--- src/rtl/uart_tx_ctrl.sv ---
// UART transmit sequencer: pops the TX FIFO, loads the holding register and
// serialises start, 8 data bits LSB-first, optional parity and 1/2 stop bits.
module uart_tx_ctrl #(
    parameter int unsigned OVS = 16
) (
    input  logic       clk_i,
    input  logic       rst_ni,
    input  logic       baud_tick_i,
    input  logic       tx_en_i,
    input  logic       parity_en_i,
    input  logic       parity_odd_i,
    input  logic       stop2_i,
    input  logic       fifo_empty_i,
    output logic       fifo_rd_o,
    output logic       hold_en_o,
    input  logic [7:0] hold_q_i,
    output logic       tx_o,
    output logic       busy_o,
    output logic       done_o
);

    typedef enum logic [2:0] {IDLE, LOAD, START, DATA, PARITY, STOP} state_t;

    localparam logic [4:0] TICK_LAST = 5'(OVS - 1);

    state_t     state;
    logic [4:0] tick_cnt;
    logic [2:0] bit_cnt;
    logic [7:0] shreg;
    logic       par_bit;
    logic       first;
    logic       par_en_sh;
    logic       par_odd_sh;
    logic       stop2_sh;
    logic       bit_end;

    assign bit_end = baud_tick_i && (tick_cnt == TICK_LAST);

    always_ff @(posedge clk_i or negedge rst_ni) begin
        if (!rst_ni) begin
            state      <= IDLE;
            tick_cnt   <= '0;
            bit_cnt    <= '0;
            shreg      <= '0;
            par_bit    <= 1'b0;
            first      <= 1'b0;
            par_en_sh  <= 1'b0;
            par_odd_sh <= 1'b0;
            stop2_sh   <= 1'b0;
            fifo_rd_o  <= 1'b0;
            hold_en_o  <= 1'b0;
            tx_o       <= 1'b1;
            busy_o     <= 1'b0;
            done_o     <= 1'b0;
        end else begin
            fifo_rd_o <= 1'b0;
            hold_en_o <= 1'b0;
            done_o    <= 1'b0;

            if ((state inside {START, DATA, PARITY, STOP}) && baud_tick_i)
                tick_cnt <= bit_end ? '0 : tick_cnt + 5'd1;

            case (state)
                IDLE: begin
                    tx_o <= 1'b1;
                    // A pop issued on the previous cycle (or on the done cycle) commits the frame.
                    if (fifo_rd_o) begin
                        state     <= LOAD;
                        hold_en_o <= 1'b1;
                        busy_o    <= 1'b1;
                    end else if (tx_en_i && !fifo_empty_i) begin
                        fifo_rd_o <= 1'b1;
                    end
                end
                LOAD: begin
                    par_en_sh  <= parity_en_i;
                    par_odd_sh <= parity_odd_i;
                    stop2_sh   <= stop2_i;
                    tick_cnt   <= '0;
                    bit_cnt    <= '0;
                    first      <= 1'b1;
                    tx_o       <= 1'b0;
                    state      <= START;
                end
                START: begin
                    if (first) begin
                        shreg   <= hold_q_i;
                        par_bit <= (^hold_q_i) ^ par_odd_sh;
                        first   <= 1'b0;
                    end
                    if (bit_end) begin
                        tx_o  <= shreg[0];
                        state <= DATA;
                    end
                end
                DATA: begin
                    if (bit_end) begin
                        if (bit_cnt == 3'd7) begin
                            bit_cnt <= '0;
                            if (par_en_sh) begin
                                tx_o  <= par_bit;
                                state <= PARITY;
                            end else begin
                                tx_o  <= 1'b1;
                                state <= STOP;
                            end
                        end else begin
                            bit_cnt <= bit_cnt + 3'd1;
                            shreg   <= shreg >> 1;
                            tx_o    <= shreg[1];
                        end
                    end
                end
                PARITY: begin
                    if (bit_end) begin
                        tx_o  <= 1'b1;
                        state <= STOP;
                    end
                end
                STOP: begin
                    if (bit_end) begin
                        if (stop2_sh && (bit_cnt == 3'd0)) begin
                            bit_cnt <= 3'd1;
                        end else begin
                            bit_cnt   <= '0;
                            state     <= IDLE;
                            busy_o    <= 1'b0;
                            done_o    <= 1'b1;
                            fifo_rd_o <= tx_en_i && !fifo_empty_i;
                        end
                    end
                end
                default: state <= IDLE;
            endcase
        end
    end

endmodule

--- config.mk ---
export PLATFORM = ihp-sg13g2
export DESIGN_NAME = uart_tx_ctrl
export DESIGN_NICKNAME = d
export VERILOG_FILES = /design/src/rtl/uart_tx_ctrl.sv
export SDC_FILE = /design/constraint.sdc
export NUM_CORES = 1
export LEC_CHECK = 0
export ABC_AREA = 1
export ABC_CLOCK_PERIOD_IN_PS = 1830
export BUFFER_PORTS_ARGS = -buffer_cell sg13g2_buf_2
export CAP_MARGIN = 20
export CORE_ASPECT_RATIO = 0.6
export CORE_MARGIN = 17
export CORE_UTILIZATION = 29
export CTS_BUF_LIST = sg13g2_buf_8
export CTS_CLUSTER_SIZE = 5
export DETAILED_ROUTE_END_ITERATION = 7
export PLACE_DENSITY = 0.52
export SLEW_MARGIN = 20
export SYNTH_ARGS = -nofsm -noshare
export SYNTH_HDL_FRONTEND = slang
export SYNTH_SLANG_ARGS = --single-unit
--- constraint.sdc ---
create_clock -name clk_i -period 1.83 [get_ports clk_i]
set_input_delay 0.183 -clock clk_i [delete_from_list [all_inputs] [get_ports clk_i]]
set_output_delay 0.183 -clock clk_i [all_outputs]
set_load 0.03 [all_outputs]
# == After elaboration in Yosys (flattened, before gate mapping) ==
# Index checks and enable logic that the tools add are counted.
# Widths: inputs -> output; s select.
# word_totals
wordCells,96
latchBits,0
regBits,29
mem_bits_rw,0
memories,0
output_inout_bits,5
in_bits,16
mem_bits_ro,0
# op_classes
n_reduce_logical,21
multipliers,0
eq_ne,16
addsub,2
shift,0
muxes,42
n_lt_le_gt_ge,0
n_bitwise,1
n_div,0
# op_table
cell,count
$mux 3,10
$mux 8,3
$mux 1,19
$pmux 3 s6,1
$ne 2x2->1 const B,8
$pmux 8 s2,1
$mux 5,3
$reduce_and 4->1,3
$eq 3x3->1 const B,3
$pmux 3 s3,1
$reduce_bool 2->1,4
$reduce_xor 8->1,1
$reduce_and 7->1,1
$eq 3x2->1 const B,2
$logic_not 3->1,2
$pmux 1 s2,3
$add 5x1->5 const B,1
$eq 5x4->1 const B,1
$pmux 1 s5,1
$reduce_bool 5->1,1
$logic_and 1x1->1,4
$reduce_bool 4->1,1
$add 3x1->3 const B,1
$eq 3x1->1 const B,1
other kinds (6),6

# == Logic depth before layout (Yosys ltp) ==
# Gate-level depths: netlist (run 1).
# logic_depth
depth_word,5
mapped_depth,10
depth_no_buf,9

# == Worst setup path before layout (run 1) ==
# Ideal clock, no wire load.
# synth_path
kind,flip-flop to flip-flop
from,register state[0]
to,register shreg[4]
setup_slack_ns,0.709
arrival_ns,0.994
required_time_ns,1.703
period_less_slack_ns,1.121
setup_time_ns,0.127
path_stages_with_launch,8
path_cell_list,dfrbpq_1 inv_1 nor3_2 nand2_1 o21ai_1 buf_4 nand2_1 o21ai_1
# synth_between
elab_chain_cells,3
elab_cells_between_ends,8
cone_classes,5 x eq/ne; 1 x mux; 2 x reduce/logical
# synth_lines
item,line,text
"start, declared",26,state_t state;
"start signal, assigned",41,state <= IDLE;
"start signal, assigned",68,state <= LOAD;
"start signal, assigned",83,state <= START;
$eq 3x2->1,63,case (state)
$ne 2x2->1 (no line) or $reduce_bool 2->1 (tied branches),--,
$reduce_and 4->1 (no line),--,
"end signal, assigned",87,shreg <= hold_q_i;
"end signal, assigned",109,shreg <= shreg >> 1;
"end, declared",29,logic [7:0] shreg;
# Several ways; a longest one is shown, not always the timed one.
# A chain may end at the register's enable or synchronous reset.

# == Worst setup path in the final report (run 1) ==
# layout_path
from,register state[2]
to,register shreg[5]
# Same word-level chain as after synthesis.

==> results of run 1 <==
-- cells by family (layout without fill, tap and decap cells) --
family	Yosys count	after routing
simple gates	95	95
compound gates	33	33
flops	29	29
buf+inv	24	61
xor+xnor	7	7
mux	1	1
-- critical path, cell delays in order (launching register included) --
cell,delay (ns)
dfrbpq_1,0.22
buf_1,0.17
nor3_2,0.08
nand2_1,0.07
inv_1,0.06
o21ai_1,0.31
buf_1,0.23
nand2_1,0.08
o21ai_1,0.05
-- Yosys cell counts --
master | n | area (µm²)
nand2_1 | 41 | 297.6
dfrbpq_1 | 29 | 1421
o21ai_1 | 25 | 226.8
inv_1 | 19 | 103.4
nand2b_1 | 13 | 117.9
nor2_1 | 13 | 94.35
nand3_1 | 12 | 108.9
nor3_1 | 8 | 72.58
a21oi_1 | 5 | 45.36
nor2b_1 | 5 | 45.36
xnor2_1 | 4 | 58.06
a22oi_1 | 3 | 32.55
xor2_1 | 3 | 43.55
buf_1 | 2 | 14.52
buf_4 | 2 | 29.03
nor3_2 | 2 | 32.66
inv_2 | 1 | 7.258
mux2_1 | 1 | 18.14
nand2_2 | 1 | 10.89
-- where the power goes --
| group | switching, mW | internal, mW |
|---|---|---|
| sequential | 0.0902 | 1.18 |
| clock | 0.189 | 0.364 |
| combinational | 0.416 | 0.268 |
-- metal layers --
metal	track usage, %	up-vias	routed length (µm)
Metal3	8.181	14	2635
Metal4	0	0	37
Metal5	0	-	0
Metal2	9.079	579	2278
Metal1	-	711	-
-- cell type report --
class / instances / area [µm²]
inverters: 20 / 110.7
clock inverters: 3 / 16.33
repair buffers: 29 / 246.8
clock buffers: 9 / 212.3
fillers: 607 / 5821
flip-flops and latches: 29 / 1421
multi-input cells: 136 / 1205
-- layout by cell type, fill, tap and decap left out, types with 9 or more instances in the layout --
cell and instances:
nand2_1 41, nand2b_1 13, buf_2 20, inv_1 22, dfrbpq_1 29, buf_8 9
buf_1 9, o21ai_1 25, nor2_1 13, nand3_1 12
-- per-stage QoR --
stage               hold WS [ns]  utilization (%)  worst slack (ns)  power (mW)  instance area (µm²)
finish                    0.1292            35.56            0.4260       2.504                 3211
floorplan                 0.2389                -            0.7086       1.780                 2780
CTS                       0.1221            35.56            0.4082       2.522                 3211
global route              0.1234            35.56            0.2410       2.680                 3211
detailed placement        0.2758            33.03            0.4073       1.965                 2983
global placement          0.2761            33.03            0.4345       1.962                 2983
-- worst max path at each step --
stage	start	end	slack [ns]	depth (start not counted)
4_1_cts	state[2]	shreg[4]	0.41	8
3_5_place_dp	state[2]	shreg[5]	0.41	8
2_1_floorplan	state[0]	shreg[4]	0.71	7
3_3_place_gp	state[2]	shreg[6]	0.43	8
5_1_grt	state[2]	shreg[6]	0.24	8
6_report	state[2]	shreg[5]	0.43	8
-- flip-flops by register name (all words and copies together), names as in the netlist --
signal / flops
bit_cnt: 3
busy_o: 1
done_o: 1
fifo_rd_o: 1
first: 1
hold_en_o: 1
par_bit: 1
par_en_sh: 1
par_odd_sh: 1
shreg: 8
state: 3
stop2_sh: 1
tick_cnt: 5
tx_o: 1
==> results by group, run 1 <==
Critical path
  • FF-to-FF End: shreg[5]
  • Crit-path max FO: 8
  • Arrival @ worst endpoint: 1.44 ns
  • Critical Path RT: 1.87 ns
  • Reg-to-reg startpoint: state[2]
  • R2r setup slk: 0.43 ns
  • Crit path kind: reg -> reg
  • Critical Path End Type: flip-flop
  • Startpoint Class: flip-flop
  • Worst r2r path cells: 8

STA
  • Layout Skew: 0.001770 ns
  • Final hold violations: 0
  • Slew Limit Fails: 0
  • RSZ-0062 raised after global routing: false
  • # setup viols final: 0
  • Minimum clock period: 1.404 ns
  • Setup TNS Final: 0 ns
  • Max-fanout violation count: 0
  • Worst-Margin Slew: 0.3594 ns
  • F_max: 712.2 MHz
  • Slew headroom: 85.67%
  • Final worst-path cycle share: 76.72%

Logic synthesis
  • #FFs+latches synth: 29
  • Multiplexer share of the synthesized area: 0.6528%
  • Post-synthesis xor/xnor area fraction: 3.656%
  • Seq/Total Area, Yosys: 51.11%
  • Post-Syn Nets: 205
  • Distinct cells, synth: 19
  • Complex-gate fraction of the synthesized area: 10.96%
  • Largest family of logic cells by synthesized area: simple AND/OR/NAND/NOR gates
  • YS warnings: 1
  • Synth Cell Area: 2780 µm²
  • Post-synthesis simple-gate area fraction: 28.07%
  • Avg Cell Area, Syn: 14.71 µm²
  • Syn Inst Count: 189

Finish
  • Share of cells above drive strength 1: 14.60%
  • Final-stage net count: 241
  • Layout area overhead: 15.54%
  • Layout Cells excl Fill: 226
  • Antenna cell count: 0

Floorplan
  • Row count: 19
  • Die Width: 160.4 µm
  • Die Height: 109.8 µm
  • Starting Density: 30.78%
  • Die area: 17,620 µm²
  • I/O pins: 21
  • Well tap count: 0
  • Area of the core: 9032 µm²

Drt
  • Vias per cell: 5.770
  • DRC: 0
  • Wire length per cell: 21.91 µm
  • DRT Wirelength: 4951 µm
  • Via count: 1,304
  • Drt first-iter violations: 51
  • Initial DRT Pass Iterations: 4
  • Final ANT Viol Nets: 0

Outcome
  • Status: finished, final reports clean

Clocking
  • Worst-skew pair later-pin latency: 0.17 ns
  • Clock root cell: buf_8
  • Maximum root-to-sink buffer count: 2
  • Inserted Clock Buffers: 9
  • Depth of the CTS H-tree: 3
  • CTS sink count: 29
  • # hold bufs at CTS: 0
  • Post-CTS Setup Inserts: 0
  • Resized cells post-CTS: 0
  • Clock-pin slew on the worst setup and hold paths: 0.02 ns
  • CTS tree: done

Power
  • LEAKAGE: 374.1 nW
  • PwrDens: 779.6 nW/µm²
  • Peak supply drop: 16,160 µV

Worst hold path
  • End of the worst hold path: fifo_rd_o
  • Worst min-delay path class: in -> reg
  • Worst hold stages: 2
  • HP Start: fifo_empty_i

GRT
  • Total Routing Usage GR: 4.299%
  • GR Overflow Total: 0
  • First-pass GRT wire length: 8380 µm
  • Vias in the first global route: 1,434
  • Largest net degree at the start of global routing: 9
  • Initial antenna violation count: 0

Placement
  • Routability cong.: 0.4637
  • DP Cell Count: 214
  • Port Buffers: 20
  • HPWL after detailed placement: 3844 µm

Job
  • Max-cap violations: 0
Note: power is estimated with default switching activity, not from simulation.
==> run 2, diff against run 1 <==
--- a/config.mk
+++ b/config.mk
@@ -6,7 +6,7 @@
 export NUM_CORES = 1
 export LEC_CHECK = 0
 export ABC_AREA = 1
-export ABC_CLOCK_PERIOD_IN_PS = 1830
+export ABC_CLOCK_PERIOD_IN_PS = 1400
 export BUFFER_PORTS_ARGS = -buffer_cell sg13g2_buf_2
 export CAP_MARGIN = 20
 export CORE_ASPECT_RATIO = 0.6
==> constraint.sdc (replaced) <==
create_clock -name clk_i -period 1.4 [get_ports clk_i]
set_input_delay 0.14 -clock clk_i [delete_from_list [all_inputs] [get_ports clk_i]]
set_output_delay 0.14 -clock clk_i [all_outputs]
set_load 0.03 [all_outputs]
==> run 2 against run 1 <==
  * Via count is 2.1% lower
  * Cell count up 3.1%
  * Sequential power grew 30%
  * Sequential cell count unchanged
  * Register-to-register slack worse by 0.27 ns
  * Clock power grew 28%
  * Cell area rose by 1.7%
  * Wire length increased by 1.3%
  * Critical path depth is 1 lower
  * Clock skew about the same
  * Largest power group unchanged
==> results by group, run 2 (synthesized netlist as in run 1, its figures left out) <==
STA
  • Minimum clock period: 1.245 ns (-0.1591 ns)
  • Worst-Margin Slew: 0.2678 ns (-0.09156 ns)
  • Setup TNS Final: 0 ns (unchanged)
  • Max-fanout violation count: 0 (unchanged)
  • RSZ-0062 raised after global routing: false
  • Layout Skew: 0.001686 ns (-0.00008447 ns)
  • F_max: 803.3 MHz (+13%)
  • Final worst-path cycle share: 88.92% (+12 points)
  • Final hold violations: 0 (unchanged)
  • # setup viols final: 0 (unchanged)
  • Slew headroom: 89.32% (+3.7 points)
  • Final hold slack: 0.08619 ns (-0.04298 ns)
  • Slew Limit Fails: 0 (unchanged)

Finish
  • Largest reg by FF count: shreg
  • Final-stage net count: 248 (+2.9%)
  • Most frequent cells in the layout: 41 x nand2_1, 29 x dfrbpq_1, 25 x o21ai_1
  • Layout area overhead: 17.49%
  • Max reg flops: 8 (unchanged)
  • Share of cells above drive strength 1: 15.02% (+0.42 points)
  • Antenna cell count: 0 (unchanged)
  • Filler instances: 594 (-2.1%)
  • Commonest non-fill, non-tap cell in the layout: nand2_1
  • Regs by FF count: shreg x8, tick_cnt x5

Drt
  • Initial DRT Pass Iterations: 3 (-1)
  • Vias per cell: 5.481 (-5.0%)
  • Drt first-iter violations: 64 (+25%)
  • DRT Wirelength: 5016 µm (+1.3%)
  • DRC: 0 (unchanged)
  • Wire length per cell: 21.53 µm (-1.7%)
  • Final ANT Viol Nets: 0 (unchanged)
  • Via count: 1,277 (-2.1%)

Critical path
  • Critical Path End Type: flip-flop
  • Crit-path max FO: 8 (unchanged)
  • Critical Path RT: 1.44 ns (-0.43 ns)
  • Startpoint Class: flip-flop
  • Arrival @ worst endpoint: 1.28 ns (-0.16 ns)
  • Crit path kind: reg -> reg
  • Crit path top cell by count: o21ai_1
  • Max incr delay on CP: 0.26 ns (-0.05 ns)
  • Highest-delay cell along the critical path: dfrbpq_1
  • Critical-path cell list: inv_1 -> nor3_2 -> nand2_2 -> inv_2 -> o21ai_1 -> buf_1 -> o21ai_1

GRT
  • Initial antenna violation count: 0 (unchanged)
  • Largest net degree at the start of global routing: 9 (unchanged)
  • Total Routing Usage GR: 4.305% (+0.0056 points)
  • Vias in the first global route: 1,406 (-2.0%)
  • GR Overflow Total: 0 (unchanged)
  • First-pass GRT wire length: 8388 µm (about the same)

Placement
  • Port Buffers: 20 (unchanged)
  • Routability cong.: 0.4648 (+0.24%)
  • HPWL after detailed placement: 4004 µm (+4.2%)

Clocking
  • Depth of the CTS H-tree: 3 (unchanged)
  • Clock-pin slew on the worst setup and hold paths: 0.02 ns (about the same)
  • Inserted Clock Buffers: 9 (unchanged)
  • Maximum root-to-sink buffer count: 2 (unchanged)
  • Worst-skew pair later-pin latency: 0.17 ns (about the same)
  • CTS sink count: 29 (unchanged)
  • CTS tree: done
  • Clock root cell: buf_8

Power
  • Pwr Total: 3.305 mW (+32%)
  • PwrDens: 1012 nW/µm² (+30%)
  • Peak supply drop: 9046 µV (-44%)
  • LEAKAGE: 374.6 nW (+0.14%)

Outcome
  • Status: finished, final reports clean

Floorplan
  • Row count: 19 (unchanged)
  • Well tap count: 0 (unchanged)
  • Die Height: 109.8 µm (unchanged)
  • I/O pins: 21 (unchanged)
  • Die Width: 160.4 µm (unchanged)
  • Area of the core: 9032 µm² (unchanged)
  • Starting Density: 30.78% (unchanged)
  • Die area: 17,620 µm² (unchanged)

Job
  • Max-cap violations: 0 (unchanged)

Worst hold path
  • Worst min-delay path class: in -> reg
-- run 2: cell types whose count changed in the layout (fill, tap and decap cells not counted) --
cell,delta
buf_2,+2
buf_1,+5
-- run 2: stage by stage --
stage               area (µm²)  instances  setup WS, ns  util, %
detailed placement        3035        221        0.1364    33.61
global route              3266        233      0.006190    36.16
floorplan                 2780        189        0.2786        -
finish                    3266        233        0.1551    36.16
global placement          3035        221        0.2054    33.61
CTS                       3264        233        0.1306    36.14
-- run 2: layout make-up --
| cell class | instances | area, µm² | share of cell area (%) |
|---|---|---|---|
| Clock buffer | 9 | 212.3 | 6.500 |
| Clock inverter | 3 | 16.33 | 0.5000 |
| Inverter | 20 | 110.7 | 3.389 |
| Multi-Input combinational cell | 136 | 1205 | 36.89 |
| Sequential cell | 29 | 1421 | 43.50 |
| Timing Repair Buffer | 36 | 301.2 | 9.222 |
-- run 2: path summary, 6_finish.rpt --
check | start | endpoint | slack (ns) | cells after the start
worst max-delay path | state[0] | shreg[0] | 0.16 | 7
worst max register to register | state[0] | shreg[0] | 0.16 | 7
min in group asynchronous | rst_ni | shreg[6] | 0.22 | 1
max in group asynchronous | rst_ni | tx_o | 0.89 | 2
worst min register to register | tick_cnt[4] | tick_cnt[4] | 0.28 | 2
worst min-delay path | fifo_empty_i | fifo_rd_o | 0.09 | 2
-- run 2: report_power, final --
part | total, mW | switching, mW | internal, mW
Clock | 0.711 | 0.234 | 0.476
Combinational | 0.949 | 0.571 | 0.378
Sequential | 1.65 | 0.109 | 1.54
Total | 3.31 | 0.914 | 2.39
-- run 2: critical path: cells and delay by family (launching register included) --
kind | cells | cell delay (ns)
AND/OR/NAND/NOR | 2 | 0.31
buffers and inverters | 3 | 0.34
AO/OA/AOI/OAI | 2 | 0.21
flip-flops | 1 | 0.26
-- run 2: routing by layer --
layer / track usage, % / vias to the layer above / routed length, µm
Metal5: 0 / - / 0
Metal4: 0 / 0 / 20
Metal3: 8.043 / 4 / 2635
Metal2: 9.287 / 551 / 2360
Metal1: - / 722 / -
-- run 2: repair_timing --
item,CTS,global route
setup buffers,0,0
hold buffers,0,0
resized for setup,0,1
setup endpoints to repair,0,2
hold endpoints to repair,0,0
==> run 3, diff against run 2 <==
--- a/config.mk
+++ b/config.mk
@@ -15,7 +15,6 @@
 export CTS_BUF_LIST = sg13g2_buf_8
 export CTS_CLUSTER_SIZE = 5
 export DETAILED_ROUTE_END_ITERATION = 7
-export PLACE_DENSITY = 0.52
 export SLEW_MARGIN = 20
 export SYNTH_ARGS = -nofsm -noshare
 export SYNTH_HDL_FRONTEND = slang
==> run 3 against run 2 <==
  * Maximum frequency down 0.76%
  * Sequential power is essentially flat
  * Cell area decreased by 0.50%
  * Worst hold slack got worse by 0.0026 ns
  * Clock skew is 0.0011 ns higher
  * Combinational power decreased by 2.3%
  * Cell count decreased by 0.86%
  * First-iteration DRC count fell by 9.4%
  * Sequential share of layout area grew 0.22 points
  * Via count is essentially flat
  * Register-to-register slack about the same
  * Sequential cell count is the same
  * Largest power group unchanged
==> results by group, run 3 (synthesized netlist as in run 1, its figures left out) <==
Outcome
  • Status: finished, final reports clean

Clocking
  • Clock root cell: buf_8
  • Worst-skew pair later-pin latency: 0.17 ns (about the same)
  • CTS tree: done
  • Inserted Clock Buffers: 9 (unchanged)
  • Post-CTS Setup Inserts: 0 (unchanged)
  • Resized cells post-CTS: 0 (unchanged)
  • Clock-pin slew on the worst setup and hold paths: 0.02 ns (about the same)
  • CTS sink count: 29 (unchanged)
  • Depth of the CTS H-tree: 3 (unchanged)
  • # hold bufs at CTS: 0 (unchanged)
  • Maximum root-to-sink buffer count: 2 (unchanged)

Power
  • Switch Pwr: 0.8974 mW (-1.8%)
  • LEAKAGE: 373.9 nW (-0.18%)
  • Gate power share: 28.3% (-0.4 points)
  • PwrDens: 1010 nW/µm² (-0.19%)
  • Internal power: 2.385 mW (-0.26%)
  • Peak supply drop: 18,600 µV (+110%)
  • Pwr Total: 3.283 mW (-0.69%)
  • Seq pwr share: 49.9% (about the same)
  • Switch share: 27.34% (-0.31 points)
  • Part of the power in the clock network: 21.9% (+0.4 points)

GRT
  • Largest net degree at the start of global routing: 9 (unchanged)
  • Initial antenna violation count: 0 (unchanged)
  • GR Overflow Total: 0 (unchanged)
  • Total Routing Usage GR: 4.013% (-0.29 points)
  • Vias in the first global route: 1,387 (-1.4%)
  • First-pass GRT wire length: 7812 µm (-6.9%)

STA
  • Max-fanout violation count: 0 (unchanged)
  • Minimum clock period: 1.254 ns (+0.009528 ns)
  • RSZ-0062 raised after global routing: false
  • # setup viols final: 0 (unchanged)
  • Final hold slack: 0.08360 ns (-0.002596 ns)
  • Final worst-path cycle share: 89.60% (+0.68 points)
  • F_max: 797.2 MHz (-0.76%)
  • Worst-Margin Slew: 0.2630 ns (-0.004850 ns)
  • Slew headroom: 89.51% (+0.19 points)
  • Setup ws final: 0.1456 ns (-0.009528 ns)
  • Layout Skew: 0.002820 ns (+0.001135 ns)
  • Final hold violations: 0 (unchanged)
  • Slew Limit Fails: 0 (unchanged)
  • Setup TNS Final: 0 ns (unchanged)

Floorplan
  • Starting Density: 30.78% (unchanged)
  • Die Width: 160.4 µm (unchanged)
  • Die Height: 109.8 µm (unchanged)
  • Well tap count: 0 (unchanged)
  • Area of the core: 9032 µm² (unchanged)
  • I/O pins: 21 (unchanged)
  • Die area: 17,620 µm² (unchanged)
  • Row count: 19 (unchanged)

Drt
  • Initial DRT Pass Iterations: 4 (+1)
  • Drt first-iter violations: 58 (-9.4%)
  • Final ANT Viol Nets: 0 (unchanged)
  • Vias per cell: 5.524 (+0.79%)
  • DRT Wirelength: 4687 µm (-6.6%)
  • Via count: 1,276 (-0.078%)
  • DRC: 0 (unchanged)
  • Wire length per cell: 20.29 µm (-5.7%)

Critical path
  • Startpoint Class: flip-flop
  • Critical Path RT: 1.45 ns (about the same)
  • Crit path kind: reg -> reg
  • Arrival @ worst endpoint: 1.30 ns (+0.02 ns)
  • Critical Path End Type: flip-flop
  • Crit-path max FO: 6 (-2)

Finish
  • Antenna cell count: 0 (unchanged)
  • Area of all sequential standard cells: 1421 µm² (unchanged)
  • Largest reg by FF count: shreg
  • Final core occ: 35.98% (-0.18 points)
  • Final instance area: 3250 µm² (-0.50%)
  • Layout Cells excl Fill: 231 (-0.86%)
  • Max reg flops: 8 (unchanged)
  • Multi-input gate area: 1205 µm² (unchanged)
  • Regs by FF count: shreg x8, tick_cnt x5
  • Share of cells above drive strength 1: 14.72% (-0.30 points)
  • Commonest non-fill, non-tap cell in the layout: nand2_1
  • Filler instances: 602 (+1.3%)
  • Layout area overhead: 16.91%
  • Final-stage net count: 246 (-0.81%)
  • Most frequent cells in the layout: 41 x nand2_1, 29 x dfrbpq_1, 25 x o21ai_1

Placement
  • HPWL after detailed placement: 3795 µm (-5.2%)
  • Port Buffers: 20 (unchanged)
  • Routability cong.: 0.4533 (-2.5%)
  • DP Cell Count: 219 (-0.90%)
  • Post-DP Area: 3021 µm² (-0.48%)
  • Pre-CTS setup slack: 0.1620 ns (+0.02557 ns)

Job
  • Max-cap violations: 0 (unchanged)

Worst hold path
  • Worst min-delay path class: in -> reg
## run 3: changes by cell type in the layout (fill, tap and decap cells not counted)
| cell | before | now |
|---|---|---|
| buf_2 | 22 | 21 |
| buf_1 | 14 | 13 |
## run 3: layout make-up
cell class | instances | area share (%)
sequential | 29 | 43.72
multi-input combinational | 136 | 37.07
timing repair buffer | 34 | 8.766
clock buffer | 9 | 6.533
inverter | 20 | 3.406
clock inverter | 3 | 0.5025
## run 3: power groups by stage
stage               Combinational, mW  Clock, mW  Sequential [mW]
global placement                0.922          0             1.65
floorplan                       0.684          0             1.64
CTS                             0.932      0.726             1.64
detailed placement              0.922          0             1.65
global route                     1.07      0.766             1.67
finish                          0.927      0.718             1.64
## run 3: final timing paths
kind	end	cells past startpoint	from	slack, ns
max reg2reg	shreg[2]	8	state[0]	0.15
min	fifo_rd_o	2	fifo_empty_i	0.08
max in group asynchronous	state[0]	2	rst_ni	0.86
min reg2reg	tick_cnt[4]	2	tick_cnt[4]	0.28
max	shreg[2]	8	state[0]	0.15
min in group asynchronous	first	1	rst_ni	0.22
## run 3: per-layer routing
metal	up-vias	global-route usage (%)	wire length, µm
Metal5	-	0	0
Metal4	0	0	48
Metal3	12	7.847	2577
Metal2	544	8.195	2062
Metal1	720	-	-
## run 3: worst max-delay path: stages (launching register included)
cell and delay [ns]:
dfrbpq_1 0.21, inv_1 0.08, nor3_2 0.17, buf_1 0.18
buf_1 0.14, buf_1 0.15, nand2b_1 0.08, o21ai_1 0.05
o21ai_1 0.07
